<file path="src/rtl/aurora_nfc_ctrl.sv">
// Aurora native flow control scheduler: turns RX FIFO watermark status into
// XOFF/XON requests on the core's NFC AXI-S port, refreshing XOFF while paused.
module aurora_nfc_ctrl #(
    parameter logic [7:0] PAUSE_LEN      = 8'hFF,
    parameter int          REFRESH_PERIOD = 200
) (
    input  logic        clk,
    input  logic        rst,
    input  logic        fifo_ready,
    input  logic        fifo_below_lwm,
    input  logic        fifo_above_hwm,
    output logic        nfc_tvalid,
    output logic [15:0] nfc_tdata,
    input  logic        nfc_tready,
    output logic        paused,
    output logic [15:0] xoff_count
);

    typedef enum logic [1:0] {
        IDLE     = 2'd0,
        REQ_XOFF = 2'd1,
        PAUSED   = 2'd2,
        REQ_XON  = 2'd3
    } state_t;

    localparam logic [15:0] XOFF_WORD    = {PAUSE_LEN, 7'b0000000, 1'b1};
    localparam logic [15:0] XON_WORD     = 16'h0000;
    localparam logic [15:0] REFRESH_LOAD = 16'(REFRESH_PERIOD - 1);

    function automatic logic [15:0] sat_inc16(input logic [15:0] value);
        logic [15:0] result;
        if (value == 16'hFFFF) begin
            result = value;
        end else begin
            result = value + 16'd1;
        end
        return result;
    endfunction

    state_t      state_r;
    state_t      state_next_s;
    logic [15:0] timer_r;
    logic [15:0] timer_next_s;
    logic [15:0] count_r;
    logic [15:0] count_next_s;
    logic        tvalid_r;
    logic        tvalid_next_s;
    logic [15:0] tdata_r;
    logic [15:0] tdata_next_s;
    logic        paused_r;
    logic        paused_next_s;
    logic        handshake_s;

    assign handshake_s = tvalid_r & nfc_tready;

    // Next-state, refresh timer and saturating XOFF counter.
    always_comb begin
        state_next_s = state_r;
        timer_next_s = timer_r;
        count_next_s = count_r;
        case (state_r)
            IDLE: begin
                if (fifo_ready && fifo_above_hwm) begin
                    state_next_s = REQ_XOFF;
                end else begin
                    state_next_s = IDLE;
                end
            end
            REQ_XOFF: begin
                if (handshake_s) begin
                    state_next_s = PAUSED;
                    timer_next_s = REFRESH_LOAD;
                    count_next_s = sat_inc16(count_r);
                end else begin
                    state_next_s = REQ_XOFF;
                end
            end
            PAUSED: begin
                if (timer_r != 16'd0) begin
                    timer_next_s = timer_r - 16'd1;
                end else begin
                    timer_next_s = timer_r;
                end
                // Resuming takes precedence over a due refresh.
                if (!fifo_ready || fifo_below_lwm) begin
                    state_next_s = REQ_XON;
                end else if (timer_r == 16'd0) begin
                    state_next_s = REQ_XOFF;
                end else begin
                    state_next_s = PAUSED;
                end
            end
            REQ_XON: begin
                if (handshake_s) begin
                    state_next_s = IDLE;
                end else begin
                    state_next_s = REQ_XON;
                end
            end
            default: begin
                state_next_s = IDLE;
            end
        endcase
    end

    // Output decode from the upcoming state so every port leaves a flop.
    always_comb begin
        tvalid_next_s = 1'b0;
        tdata_next_s  = XON_WORD;
        paused_next_s = 1'b0;
        case (state_next_s)
            IDLE: begin
                tvalid_next_s = 1'b0;
                paused_next_s = 1'b0;
            end
            REQ_XOFF: begin
                tvalid_next_s = 1'b1;
                tdata_next_s  = XOFF_WORD;
                paused_next_s = paused_r;
            end
            PAUSED: begin
                tvalid_next_s = 1'b0;
                paused_next_s = 1'b1;
            end
            REQ_XON: begin
                tvalid_next_s = 1'b1;
                tdata_next_s  = XON_WORD;
                paused_next_s = 1'b1;
            end
            default: begin
                tvalid_next_s = 1'b0;
                paused_next_s = 1'b0;
            end
        endcase
    end

    // State, timer, counter and output registers with synchronous reset.
    always_ff @(posedge clk) begin
        if (rst) begin
            state_r  <= IDLE;
            timer_r  <= 16'd0;
            count_r  <= 16'd0;
            tvalid_r <= 1'b0;
            tdata_r  <= 16'h0000;
            paused_r <= 1'b0;
        end else begin
            state_r  <= state_next_s;
            timer_r  <= timer_next_s;
            count_r  <= count_next_s;
            tvalid_r <= tvalid_next_s;
            tdata_r  <= tdata_next_s;
            paused_r <= paused_next_s;
        end
    end

    assign nfc_tvalid = tvalid_r;
    assign nfc_tdata  = tdata_r;
    assign paused     = paused_r;
    assign xoff_count = count_r;

endmodule

</file>
<file path="config.mk">
export PLATFORM = asap7
export DESIGN_NAME = aurora_nfc_ctrl
export DESIGN_NICKNAME = d
export VERILOG_FILES = /design/src/rtl/aurora_nfc_ctrl.sv
export SDC_FILE = /design/constraint.sdc
export NUM_CORES = 1
export LEC_CHECK = 0
export ABC_AREA = 1
export BUFFER_PORTS_ARGS = -buffer_cell BUFx2_ASAP7_75t_R
export CAP_MARGIN = 20
export CORE_MARGIN = 1.5
export CORE_UTILIZATION = 47
export CORNER = BC
export DETAILED_ROUTE_END_ITERATION = 6
export PLACE_DENSITY = 0.8
export RECOVER_POWER = 25
export SLEW_MARGIN = 20
export SYNTH_ARGS = -nofsm -noshare
export SYNTH_HDL_FRONTEND = slang
export SYNTH_SLANG_ARGS = --single-unit
export TNS_END_PERCENT = 100
</file>
<file path="constraint.sdc">
# times in ps, capacitances in fF
create_clock -name clk -period 440 [get_ports clk]
set_input_delay 66 -clock clk [delete_from_list [all_inputs] [get_ports clk]]
set_output_delay 66 -clock clk [all_outputs]
set_load 2 [all_outputs]
</file>
# After elaboration in Yosys (flattened, before gate mapping)
# Cells that the tools add are included.
# op_classes
n_addsub	2
eq_ne	9
n_mux	12
bitwise_logic	2
n_reduce_logical	13
# op_table
cell	n
two-way mux 16 bit	3
case mux 16 bit (2 select lines)	1
adder 16 x 1 -> 16 bit, second input constant	1
equality test 16 bit, second input constant	1
zero test 16 bit	1
nonzero test 16 bit	1
subtractor 16 x 1 -> 16 bit, second input constant	1
equality test 2 bit, second input constant	4
two-way mux 2 bit	4
case mux 2 bit (4 select lines)	1
AND reduction 3 bit	2
OR reduction 2 bit	3
equality test 2 x 1 -> 1 bit, second input constant	2
zero test 2 bit	2
!= test 2 bit, second input constant	2
case mux 1 bit (2 select lines)	2
nonzero test 2 bit	1
bitwise AND 1 bit	1
logical AND 1 bit	1
zero test 1 bit	1
logical OR 1 bit	1
two-way mux 1 bit	1
NOT 1 bit	1
# word_totals
register_bits	52
inputBits	6
output_inout_bits	34
wordCells	44

# Depth between registers and ports, before layout
# Gate-level depths: netlist of run 1.
# logic_depth
ltp_word	7
ltp_mapped	10
depth_no_buf	9

# Worst setup path after synthesis of run 1
# OpenSTA, ideal clock, no wires.
# synth_timing
path_kind	register to register
start	reg count_r[0], in the netlist xoff_count[0]
end	reg count_r[0], in the netlist xoff_count[0]
setup_time_ps	15.3
t_arrival_ps	189.7
required_ps	424.7
slack_ps	235.0
stages_incl_launch_ff	9
path_buffers	0
synth_period_minus_slack_ps	205.0
path_cell_list	DFFHQNx1 -> NOR2x2 -> NAND2x2 -> NOR2x2 -> NAND3x2 -> NOR2x2 -> AOI21x1 -> NOR2x1 -> NOR2x1
# synth_via
elab_chain_cells	3
word_cells_on_any_way	4
classes_between	1 x add/sub; 1 x eq/ne; 1 x bitwise; 1 x reduce/logical
# synth_lines
element	line_no	source
start: declaration	44	logic [15:0] count_r;
start signal: assignment	149	count_r <= count_next_s;
branches (longest 3 deep; another with adder 16 x 1 -> 16 bit)	--	
# Several ways; the timed one is not identified.
# A chain may end at the register's enable or synchronous reset.

# Worst setup path in the final report of run 1
# layout_timing
start	reg timer_r[1]
end	reg state_r[1]
# layout_via
elab_chain_cells	4
# layout_lines
element	line_no	source
start: declaration	42	logic [15:0] timer_r;
start signal: assignment	148	timer_r <= timer_next_s;
zero test 16 bit	87	end else if (timer_r == 16'd0) begin
two-way mux 2 bit	87	
two-way mux 2 bit	85	if (!fifo_ready || fifo_below_lwm) begin
case mux 2 bit (4 select lines)	61	case (state_r)
end signal: assignment	147	state_r <= state_next_s;
end: declaration	40	state_t state_r;
# No other way between the ends.

==> impl.org, run 1 <==
** Clock network
- CTS built an H-tree with a depth of 2.
- Root Buffer Master :: BUFx2
- TritonCTS buffer count :: 5
- After clock tree synthesis, the repair step resized 0 gates.
- Number of post-CTS setup repair buffers :: 0
- CTS saw 36 sinks.
- At the later pin of the worst-skew pair, clock insertion delay measures 38 ps.
- After clock tree synthesis, the clock-pin slew on the worst setup and hold paths is 23 ps.
- The clock passes through at most 2 buffers.
- TritonCTS built the clock tree.
- For this design, the CTS-stage hold fixing added 0 buffers.

** Synth
- Average size of a mapped cell :: 0.118 µm²
- Synthesis inferred 36 register bits.
- Synth warn :: 1
- Part of the Yosys area used for sequential elements :: 0.303
- Leading cell types by total area after synthesis :: DFFHQNx1 (30%), NAND2x1 (11%), AOI21x1 (11%)
- Most area-hungry cell type in the Yosys netlist :: DFFHQNx1
- Area of the mapped netlist :: 34.6 µm²
- Counting every instance in the synthesized netlist gives 293.
- Post-synth top area share :: 0.303
- Number of library cell types mapped by synthesis :: 23

** Timing
- Time the final worst path needs with I/O delays and setup :: 237 ps
- Period utilization :: 0.538
- Setup TNS :: 0 ps
- Hold slack :: 35.4 ps
- The total count of hold-check failures in the final report was 0.
- For the pin with the worst max-slew slack, the measured transition is around 150 ps.
- Pins over their slew limit :: 0
- Post-route setup slack :: 203 ps
- Setup repair after global routing left no endpoint under its margin.
- Slew Limit Headroom :: 0.544
- Setup violations remaining at the end of the flow were counted as 0.
- Derived from the worst setup path, the maximum achievable clock frequency is about 4200 MHz.
- The clock arrives with 3.33 ps of skew.

** Layout
- The layout has 395 filler cells.
- Layout Utilization :: 0.532
- Fraction of layout instances using a drive strength above 1 :: 0.235
- The final layout contains 324 nets.
- Relative to the synthesized area, the layout overhead comes to 9.86%.
- Post-Layout Inst Area :: 38.0 µm²
- 0 antenna diodes ended up in the layout.
- For this run, the number of standard cells in the final layout without fillers is 381.

** Drt
- The first routing iteration left 25 violations.
- After detailed routing, the number of remaining DRC violations is 0.
- Detailed routing placed a total of 280 µm of wire on M3.
- Wire length per cell after detailed routing :: 1.46 µm
- Total wire length after detailed routing :: roughly 560 µm
- In the routed layout, each cell is associated on average with a via count of 5.80.
- The detailed router put a total of 222 µm of wire on M2.
- Once detail routing completed, the nets flagged for antenna violations numbered 0.
- Sum of M4 wire segment lengths after detailed routing :: 29 µm
- The detailed router used layers up to and including M5.
- First-pass DRT Iterations :: 2
- For this block, the via count after detailed routing is 2211.

** Power and ir drop
- Power per cell area :: 8850 nW/µm²
- Summing internal, switching and leakage power gives between 0.3 and 0.4 mW.
- Leakage :: between 20 and 25 nW
- Worst voltage drop across the vdd grid :: between 2 and 2.5 mV

** Die
- Number of cell rows :: 31
- The initial utilization of the core area, before any placement, comes to 0.484.
- In this run the standard cell core region covers 71.4 µm².
- I/O pin count :: 40
- Chip width :: ~12 µm
- The die covers 134 µm².
- The die is 11.6 µm tall.

** Critical path
- Startpoint type of the worst setup path :: register
- Flop-to-flop setup slack :: 203 ps
- The signal on the critical path passes through NAND2x2 > NOR2x2 > NAND2x2 > OAI21x1 > NAND2x2 > INVx2 > NAND2x1 > NAND2x1 > INVx1.
- Counting stages on the worst path, the most repeated cell is NAND2x2.
- R2r startpoint :: timer_r[1]
- For this run, the slowest stage of the critical path takes 52 ps.
- Data arrives at the worst endpoint at 268 ps.
- The worst setup path is of the register to register kind.
- Library cell contributing the largest single delay on the critical path :: DFFHQNx1
- Data on the critical path is required at its endpoint by 471 ps.
- The most critical setup path has its startpoint at timer_r[1].
- Highest fanout seen on the critical path :: 12
- Endpoint kind of the worst setup timing path :: register

** Placed design
- After legalization and detailed placement, the total HPWL measured between 400 and 500 µm.
- Pre-CTS setup slack :: 177 ps
- Number of I/O port buffers :: 32
- Area after DPL :: 37.5 µm²
- The congestion estimate from routability-driven global placement came to approximately 0.51.
- Placed instance count :: 373

** GRT
- Combined global-route utilization of all metal layers :: 0.0534
- The total overflow left after global routing is 0.
- Maximum number of pins on one net before global-route repair :: 17
- The first global-routing pass estimated about 960 µm of wire.
- The number of global-route vias before repair was 2189.

** Min path
- In this run the most critical hold path is launched from paused.
- The path class of the tightest hold or removal check is register to register.

** Status
- The run finished with clean final reports.

** Job
- Max-cap violations in this run came to 0.
synth_stat cells, drive strengths merged:
| library cell | count |
|---|---|
| NAND2 | 48 |
| INV | 46 |
| NOR2 | 38 |
| DFFHQN | 36 |
| AOI21 | 32 |
| OAI21 | 21 |
| BUF | 20 |
| AO21 | 12 |
| AND2 | 9 |
| NAND3 | 6 |
| NOR3 | 6 |
| OR2 | 5 |
| OA21 | 4 |
| XOR2 | 4 |
| AND3 | 3 |
| AND4 | 1 |
| AOI211 | 1 |
| TIELO | 1 |
layout make-up:
| cell class | instances | area, µm² | area share |
|---|---|---|---|
| Tie cell | 7 | 0.306 | 0.00806 |
| Sequential cell | 36 | 10.5 | 0.276 |
| Multi-Input combinational cell | 190 | 20.4 | 0.537 |
| Timing Repair Buffer | 32 | 2.33 | 0.0614 |
| Tap cell | 62 | 1.81 | 0.0476 |
| Inverter | 46 | 2.03 | 0.0533 |
| Clock buffer | 8 | 0.627 | 0.0165 |
routing by layer:
metal / vias up / global-route usage
M1: 939 / -
M2: 1156 / 0.110
M3: 83 / 0.114
M4: 33 / 0.0165
M5: 0 / 0.0174
M6: 0 / 0
M7: - / 0
report_power, final:
part           internal (mW)  switching, mW
Clock                 0.0265         0.0408
Sequential             0.137        0.00873
Combinational         0.0428         0.0809
cells in the final DEF, fill, tap and decap left out, types with 3 or more instances in the layout:
cell and n:
AND2x2 9, AND3x1 3, AO21x1 12, AOI21x1 32, BUFx2 39, DFFHQNx1 36
INVx1 45, NAND2x1 43, NAND2x2 5, NAND3x1 3, NAND3x2 3, NOR2x1 34
NOR2x2 4, NOR3x1 6, OA21x2 4, OAI21x1 21, OR2x2 5, TIELOx1 7
XOR2x2 4
worst paths after layout:
| kind | endpoint | cells past startpoint |
|---|---|---|
| max reg2reg | state_r[1] | 9 |
| min | paused | 1 |
| max | state_r[1] | 9 |
| min reg2reg | paused | 1 |
registers in the layout, indices dropped and copies added, names as in the netlist:
signal	cells
timer_r	16
nfc_tdata	1
xoff_count	16
state_r	1
paused	1
nfc_tvalid	1
cell families (layout without fill, tap and decap cells):
group | count (synthesis) | in the layout | share of synthesized area
xor+xnor | 4 | 4 | 0.0185
compound gates | 70 | 70 | 0.226
flops | 36 | 36 | 0.303
other cells | 1 | 7 | 0.00126
simple gates | 116 | 116 | 0.347
buf+inv | 66 | 86 | 0.104
critical path, delay by kind of cell, from the launching register on:
family	cells	cell delay (ps)
AND/OR/NAND/NOR	6	122
flip-flops	1	52
buffers and inverters	2	32
AO/OA/AOI/OAI	1	19
Power figures use the tool's default switching activity.
==> inputs of run 2 (changes only) <==
Settings changed: ABC_AREA 1 to 0, PLACE_DENSITY 0.8 to 0.81.
Clock period 440 ps to 220 ps, I/O delays scaled along.
==> run 2 against run 1 <==
Compared with the run above:
- sequential share of layout area rose by 3.8 points
- clock skew down 0.48 ps
- synthesized cell count down 22%
- via count shrank 14%
- final area shrank 12%
- clock power grew 94%
- cell count is 16% lower
- die area shrank 11%
- worst hold slack got worse by 24 ps
- non-clock buffer count is 14 higher
- synthesized area is 15% lower
- critical path type unchanged
- critical endpoint is now xoff_count[6]
- largest cell class unchanged
==> impl.org, run 2 <==
** Job
- The max-capacitance violation count came to 0 (unchanged).

** Timing
- Number of endpoints failing setup at the final stage :: 0 (unchanged)
- Slew Limit Headroom :: 0.787 (+0.244)
- The share of the clock period used by the worst path is 0.941 (+0.403).
- Setup TNS :: 0 ps (unchanged)
- Worst slew pin tran :: 68.1 ps (-77.9 ps)
- The achievable clock frequency is 4830 MHz (+14%).
- Pins over their slew limit :: 0 (unchanged)
- Unrepaired setup endpoints after global routing :: false
- Time the final worst path needs with I/O delays and setup :: 207 ps (-29.8 ps)
- The post-route clock skew was 2.85 ps (-0.479 ps).
- The total count of hold-check failures in the final report came to 0 (unchanged).

** Critical path
- STA classifies the critical path endpoint as a register.
- Capturing instance or port of the critical path :: xoff_count[6]
- R2r startpoint :: xoff_count[12]
- Data arrival time at the worst-slack endpoint :: 237 ps (-31 ps)
- The required time of the critical path came to 250 ps (-221 ps).
- Worst setup path class :: register to register
- R2r worst-path depth :: 5 (-4)
- CP startpoint :: xoff_count[12]
- Highest fanout seen on the critical path :: 9 (-3)
- Reg2Reg Capture Point :: xoff_count[6]
- Startpoint type of the worst setup path :: register
- The slack of the worst reg-to-reg path is 13 ps (-190 ps).

** Synth
- The warning count from the yosys run was 1 (unchanged).
- Part of the Yosys area used for sequential elements :: 0.358 (+0.0546)
- Most area-hungry cell type in the Yosys netlist :: DFFHQNx1
- After synthesis, the cell types taking the most area are DFFHQNx1 (36%), XNOR2x1 (6.0%), AND2x2 (5.4%).
- In the post-synthesis netlist, the cell with the most instances is DFFHQNx1.
- Most frequent cells after synthesis :: DFFHQNx1 (36), INVx1 (29), BUFx2 (21)
- Instance count of the mapped netlist :: 229 (-22%)
- Top flip-flop cell by instance count after synthesis :: DFFHQNx1
- The post-synth design cell area was 29.3 µm² (-15%).
- Post-synth ARST share :: 0 (unchanged)
- The number of distinct library cells after synthesis is 35 (+52%).
- The share of Yosys cell area claimed by the top area cell type was 0.358 (+0.0546).
- The count of state elements after synthesis is 36 (unchanged).
- The average cell area after synthesis is 0.128 µm² (+8.4%).

** Die
- Initial core utilization :: 0.492 (+0.00744)
- Number of cell rows :: 28 (-9.7%)
- I/O pin count :: 40 (unchanged)
- The core area was 59.6 µm² (-17%).
- The height of the chip is 10.9 µm (-5.9%).
- The area of the die came to 119 µm² (-11%).
- The horizontal extent of the die is 10.9 µm (-5.9%).

** Layout
- The number of standard cells in the final layout excluding fillers is 320 (-16%).
- Fraction of layout instances using a drive strength above 1 :: 0.417 (+0.182)
- Most common cell after layout, fill and taps aside :: BUFx2
- Relative to the synthesized area, the layout overhead comes to 14.1%.
- The antenna diode count was 0 (unchanged).
- In the layout the commonest cells are BUFx2 (37), DFFHQNx1 (36), INVx1 (29), AND2x2 (18), BUFx3 (14).
- The number of fillers in the final layout came to 311 (-21%).
- Final #Nets :: 270 (-17%)

** Power and ir drop
- The worst voltage drop across the vdd grid came to 4.87 mV (+120%).
- The internal power contribution is 0.410 mW (+99%).
- The switching power as a share of total power is 0.323 (-0.0644).
- Power per cell area :: 18100 nW/µm² (+100%)
- Reg power frac :: 0.469 (+0.037)
- The switching power total is 0.196 mW (+50%).
- The clock group share of total power is 0.217 (+0.017).
- The share of total power in combinational logic is 0.315 (-0.053).
- Leakage :: 22.2 nW (-0.38%)

** Clock network
- Root Buffer Master :: BUFx2
- Hold-fix buffer count after cts :: 0 (unchanged)
- The number of gates resized after CTS came to 0 (unchanged).
- CTS tree :: done
- The number of buffers inserted during clock tree synthesis came to 5 (unchanged).
- Clock-pin slew on the worst setup and hold paths :: 24 ps (about the same)
- The clock latency on the worst-skew pair came to 38 ps (about the same).
- Maximum buffer depth of the clock tree :: 2 (unchanged)
- The post-CTS setup buffer count is 0 (unchanged).
- Clock tree sinks :: 36 (unchanged)
- The total number of H-tree levels is 2 (unchanged).

** Drt
- Vias per cell :: 5.94 (+2.4%)
- Number of DRC violations after detailed routing :: 0 (unchanged)
- The iteration-0 DRC count of the detailed router came to 36 (+44%).
- The wire length per cell came to 1.51 µm (+3.3%).
- The total wire length after detailed routing came to 484 µm (-13%).
- The routed via count was 1901 (-14%).
- The first-pass detailed-route iteration total is 4 (+2).
- Antenna viol nets, final :: 0 (unchanged)

** GRT
- Combined global-route utilization of all metal layers :: 0.0504 (-0.00299)
- Global-route wire length before repair :: 809 µm (-15%)
- The maximum number of pins on one net before global-route repair came to 14 (-3).
- Grt ovf :: 0 (unchanged)
- Vias in the first global route :: 1842 (-16%)

** Min path
- In this run the worst hold path is classified as input pin to register.
- In this run the most critical hold path is launched from rst.

** Placed design
- Final HPWL from detailed placement :: 388 µm (-15%)
- Routability-driven placement congestion ratio :: 0.546 (+7.4%)
- Number of I/O port buffers :: 32 (unchanged)
- Placed instance count :: 313 (-16%)

** Status
- The flow ran to the end, and the final reports show no timing, DRC or antenna violations.
[run 2: critical path: stages, from the launching register on]
cell      delay [ps]
DFFHQNx1          43
OR5x1             39
OR5x1             58
NAND2x2           23
OA21x2            19
OA21x2            15
[run 2: per-stage QoR]
step | hold slack (ps) | area (µm²) | power (mW) | setup WS (ps) | utilization
detailed placement | 47.4 | 32.9 | 0.486 | 13.9 | 0.551
floorplan | 44.8 | 29.6 | 0.467 | 19.7 | -
CTS | 10.9 | 33.5 | 0.609 | 16.3 | 0.561
global placement | 46.9 | 32.9 | 0.485 | 15.0 | 0.551
finish | 11.7 | 33.5 | 0.607 | 13.1 | 0.561
global route | 9.81 | 33.5 | 0.625 | 9.08 | 0.561
[run 2: per-layer routing]
metal  global-route usage  wire length [µm]  vias up
M7                      0                 0        -
M6                      0                 0        0
M5                 0.0172                17        0
M4                 0.0196                40       26
M3                 0.0947               218      105
M2                  0.114               208      976
M1                      -                 -      794
[run 2: worst min-delay path by stage]
stage	cells after the start	end	slack [ps]
floorplan	2	timer_r[15]	45
finish	2	timer_r[13]	12
CTS	2	timer_r[13]	11
global route	2	timer_r[13]	10
detailed placement	2	timer_r[15]	47
global placement	2	timer_r[15]	47
[run 2: layout make-up]
type,instances,area [µm²],area share
inverter,30,1.33,0.0397
multi-input combinational,138,15.5,0.464
sequential,36,10.5,0.314
timing repair buffer,46,3.56,0.106
tap,56,1.63,0.0488
clock buffer,7,0.598,0.0179
tie,7,0.306,0.00915
[run 2: kinds of logic (layout without fill, tap and decap cells)]
kind of cell | count (synthesis) | count (layout) | share of synthesized area
DFF | 36 | 36 | 0.358
buffers and inverters | 54 | 83 | 0.110
AOI/OAI and AO/OA | 24 | 24 | 0.0915
xor gates and xnor gates | 20 | 20 | 0.114
other | 1 | 7 | 0.00149
and+or+nand+nor | 94 | 94 | 0.324
[run 2: power groups by stage]
stage / sequential, mW / clock, mW / combinational (mW)
after CTS: 0.284 / 0.132 / 0.192
final: 0.284 / 0.131 / 0.191
after detailed placement: 0.295 / 0 / 0.192
after floorplan: 0.291 / 0 / 0.175
after global placement: 0.295 / 0 / 0.190
after global routing: 0.285 / 0.140 / 0.199
==> inputs of run 3 (changes only) <==
==> constraint.sdc (replaced) <==
# times in ps, capacitances in fF
create_clock -name clk -period 220 [get_ports clk]
set_input_delay 11 -clock clk [delete_from_list [all_inputs] [get_ports clk]]
set_output_delay 11 -clock clk [all_outputs]
set_load 2 [all_outputs]
==> run 3 against run 2 <==
Compared with the run above:
- combinational power is essentially flat
- sequential power barely moved
- cell count grew 0.31%
- first-iteration DRC count increased by 110%
- utilization grew 0.12 points
- register-to-register slack about the same
- worst hold slack worse by 11 ps
- critical endpoint unchanged
==> impl.org, run 3 (synthesis gave the netlist of run 2 again) <==
** Timing
- Period utilization :: 0.939 (-0.00154)
- Post-route setup slack :: 13.4 ps (+0.339 ps)
- The total count of hold-check failures in the final report was 0 (unchanged).
- Setup repair after global routing left no endpoint under its margin.
- The final count of negative-setup-slack endpoints was 0 (unchanged).
- Slew Limit Headroom :: 0.793 (+0.00556)
- The slew at the pin closest to its max-slew limit is 66.3 ps (-1.78 ps).
- Time the final worst path needs with I/O delays and setup :: 207 ps (-0.339 ps)
- Hold slack :: 0.989 ps (-10.7 ps)
- The post-route clock skew is 3.31 ps (+0.459 ps).
- The aggregate negative setup slack is 0 ps (unchanged).
- The max-slew violation count was 0 (unchanged).
- The achievable clock frequency was 4840 MHz (+0.16%).

** Layout
- Leaving out fill and tap cells, the most frequent cells in the layout are BUFx2 (38), DFFHQNx1 (36), INVx1 (29), AND2x2 (18), BUFx3 (14).
- The number of fillers in the final layout was 315 (+1.3%).
- The share of final-layout standard cells stronger than drive strength 1 is 0.419 (+0.00220).
- The final net count is 271 (+0.37%).
- Layout Utilization :: 0.563 (+0.00122)
- Most common cell after layout, fill and taps aside :: BUFx2
- Sequential cell area :: 10.5 µm² (unchanged)
- Multi-input gate area :: 15.5 µm² (unchanged)
- Compared with the post-synthesis result, the final layout area differs by 14.4%.
- The antenna diode count is 0 (unchanged).
- The post-route cell area is 33.5 µm² (+0.22%).

** GRT
- Maximum number of pins on one net before global-route repair :: 13 (-1)
- Global-route wire length before repair :: 839 µm (+3.7%)
- Grt ovf :: 0 (unchanged)
- Combined global-route utilization of all metal layers :: 0.0523 (+0.00193)
- Vias in the first global route :: 1813 (-1.6%)

** Clock network
- Number of post-CTS setup repair buffers :: 0 (unchanged)
- TritonCTS buffer count :: 5 (unchanged)
- Clock latency at the later pin of the worst-skew pair :: 38 ps (about the same)
- The total number of H-tree levels was 2 (unchanged).
- Clock tree sinks :: 36 (unchanged)
- The maximum clock path buffer count is 2 (unchanged).
- TritonCTS built the clock tree.
- Clock-pin slew on the worst setup and hold paths :: 23 ps (about the same)
- Root Buffer Master :: BUFx2

** Placed design
- The sum of net half-perimeters after detailed placement was 394 µm (+1.6%).
- The final weighted congestion in routability-driven placement came to 0.532 (-2.6%).
- The count of input and output buffers came to 32 (unchanged).
- Pre-CTS setup slack :: 13.4 ps (-0.518 ps)
- The cell area reported after detailed placement was 32.9 µm² (unchanged).

** Die
- I/O pin count :: 40 (unchanged)
- The row count is 28 (unchanged).
- The horizontal extent of the die came to 10.9 µm (unchanged).
- Initial core utilization :: 0.492 (unchanged)
- Die boundary height :: 10.9 µm (unchanged)
- Die Outline Area :: 119 µm² (unchanged)
- The core area is 59.6 µm² (unchanged).

** Critical path
- The required time of the critical path came to 251 ps (about the same).
- The critical path in this run is classified as register to register.
- Among all stages on the critical path, the largest delay is contributed by OR5x1.
- The data arrival time of the critical path was 238 ps (about the same).
- STA classifies the critical path endpoint as a register.
- Maximum single-stage delay on the critical path :: 57 ps (about the same)
- The worst setup path is launched from a register.
- Highest fanout seen on the critical path :: 9 (unchanged)
- The signal on the critical path passes through OR5x1 > OR5x1 > NAND2x2 > OA21x2 > OA21x2.

** Drt
- The detailed-route vias per instance was 6.07 (+2.2%).
- Count of routing violations after the opening detailed-route iteration :: 77 (+110%)
- The length of routed M4 wiring came to 41 µm (+2.5%).
- The length of routed M3 wiring is 222 µm (+1.8%).
- The wire length per cell came to 1.55 µm (+2.8%).
- Routed via count :: 1948 (+2.5%)
- First-pass DRT Iterations :: 4 (unchanged)
- The number of nets with antenna violations after detailed routing is 0 (unchanged).
- Routed M2 length :: 221 µm (+6.3%)
- The DRC violation count after routing is 0 (unchanged).
- The total wire length after detailed routing was 499 µm (+3.1%).

** Power and ir drop
- Power per cell area :: 18200 nW/µm² (+0.45%)
- The leakage power of the design was 22.3 nW (+0.20%).
- Worst voltage drop across the vdd grid :: 4.26 mV (-13%)

** Min path
- Class of the most critical hold timing path :: input pin to register

** Status
- The run finished with clean final reports.

** Job
- Max capacitance violation total :: 0 (unchanged)
run 3: cell types whose count changed in the layout (fill, tap and decap cells not counted):
cell,change
BUFx2,+1
run 3: area by class of cell:
cell class	count	share of cell area
Clock buffer	7	0.0178
Inverter	30	0.0396
Multi-Input combinational cell	138	0.463
Sequential cell	36	0.313
Tap cell	56	0.0487
Tie cell	7	0.00913
Timing Repair Buffer	47	0.108
run 3: path summary, 6_finish.rpt:
kind	slack, ps	cells after the start	to	startpoint
max	13	5	xoff_count[6]	xoff_count[10]
min	1	3	timer_r[13]	rst
max reg2reg	13	5	xoff_count[6]	xoff_count[10]
min reg2reg	47	2	timer_r[15]	timer_r[15]
run 3: critical path: cells and delay by family, from the launching register on:
kind            cells  cell delay, ps
flops               1              41
compound gates      2              34
simple gates        3             123
run 3: repair_timing:
action                    CTS  global route
gates resized for setup     0             0
hold endpoints to repair    7             0
hold buffers                1             0
run 3: per-stage QoR:
step / power (mW) / std cells
5_1_grt: 0.628 / 321
4_1_cts: 0.611 / 321
3_5_place_dp: 0.486 / 313
3_3_place_gp: 0.484 / 313
6_report: 0.611 / 321
2_1_floorplan: 0.467 / 235
run 3: power breakdown:
part / leakage, nW / switching, mW / internal, mW
Clock: 0.391 / 0.0810 / 0.0525
Combinational: 16.0 / 0.105 / 0.0876
Sequential: 5.92 / 0.0136 / 0.271
run 3: layer usage:
| layer | vias up | GRT usage | part of all wire |
|---|---|---|---|
| M5 | 0 | 0.0154 | 0.028 |
| M3 | 95 | 0.0932 | 0.44 |
| M4 | 24 | 0.0216 | 0.082 |
| M6 | 0 | 0 | 0 |
| M2 | 1040 | 0.125 | 0.44 |
| M7 | - | 0 | 0 |
| M1 | 789 | - | - |
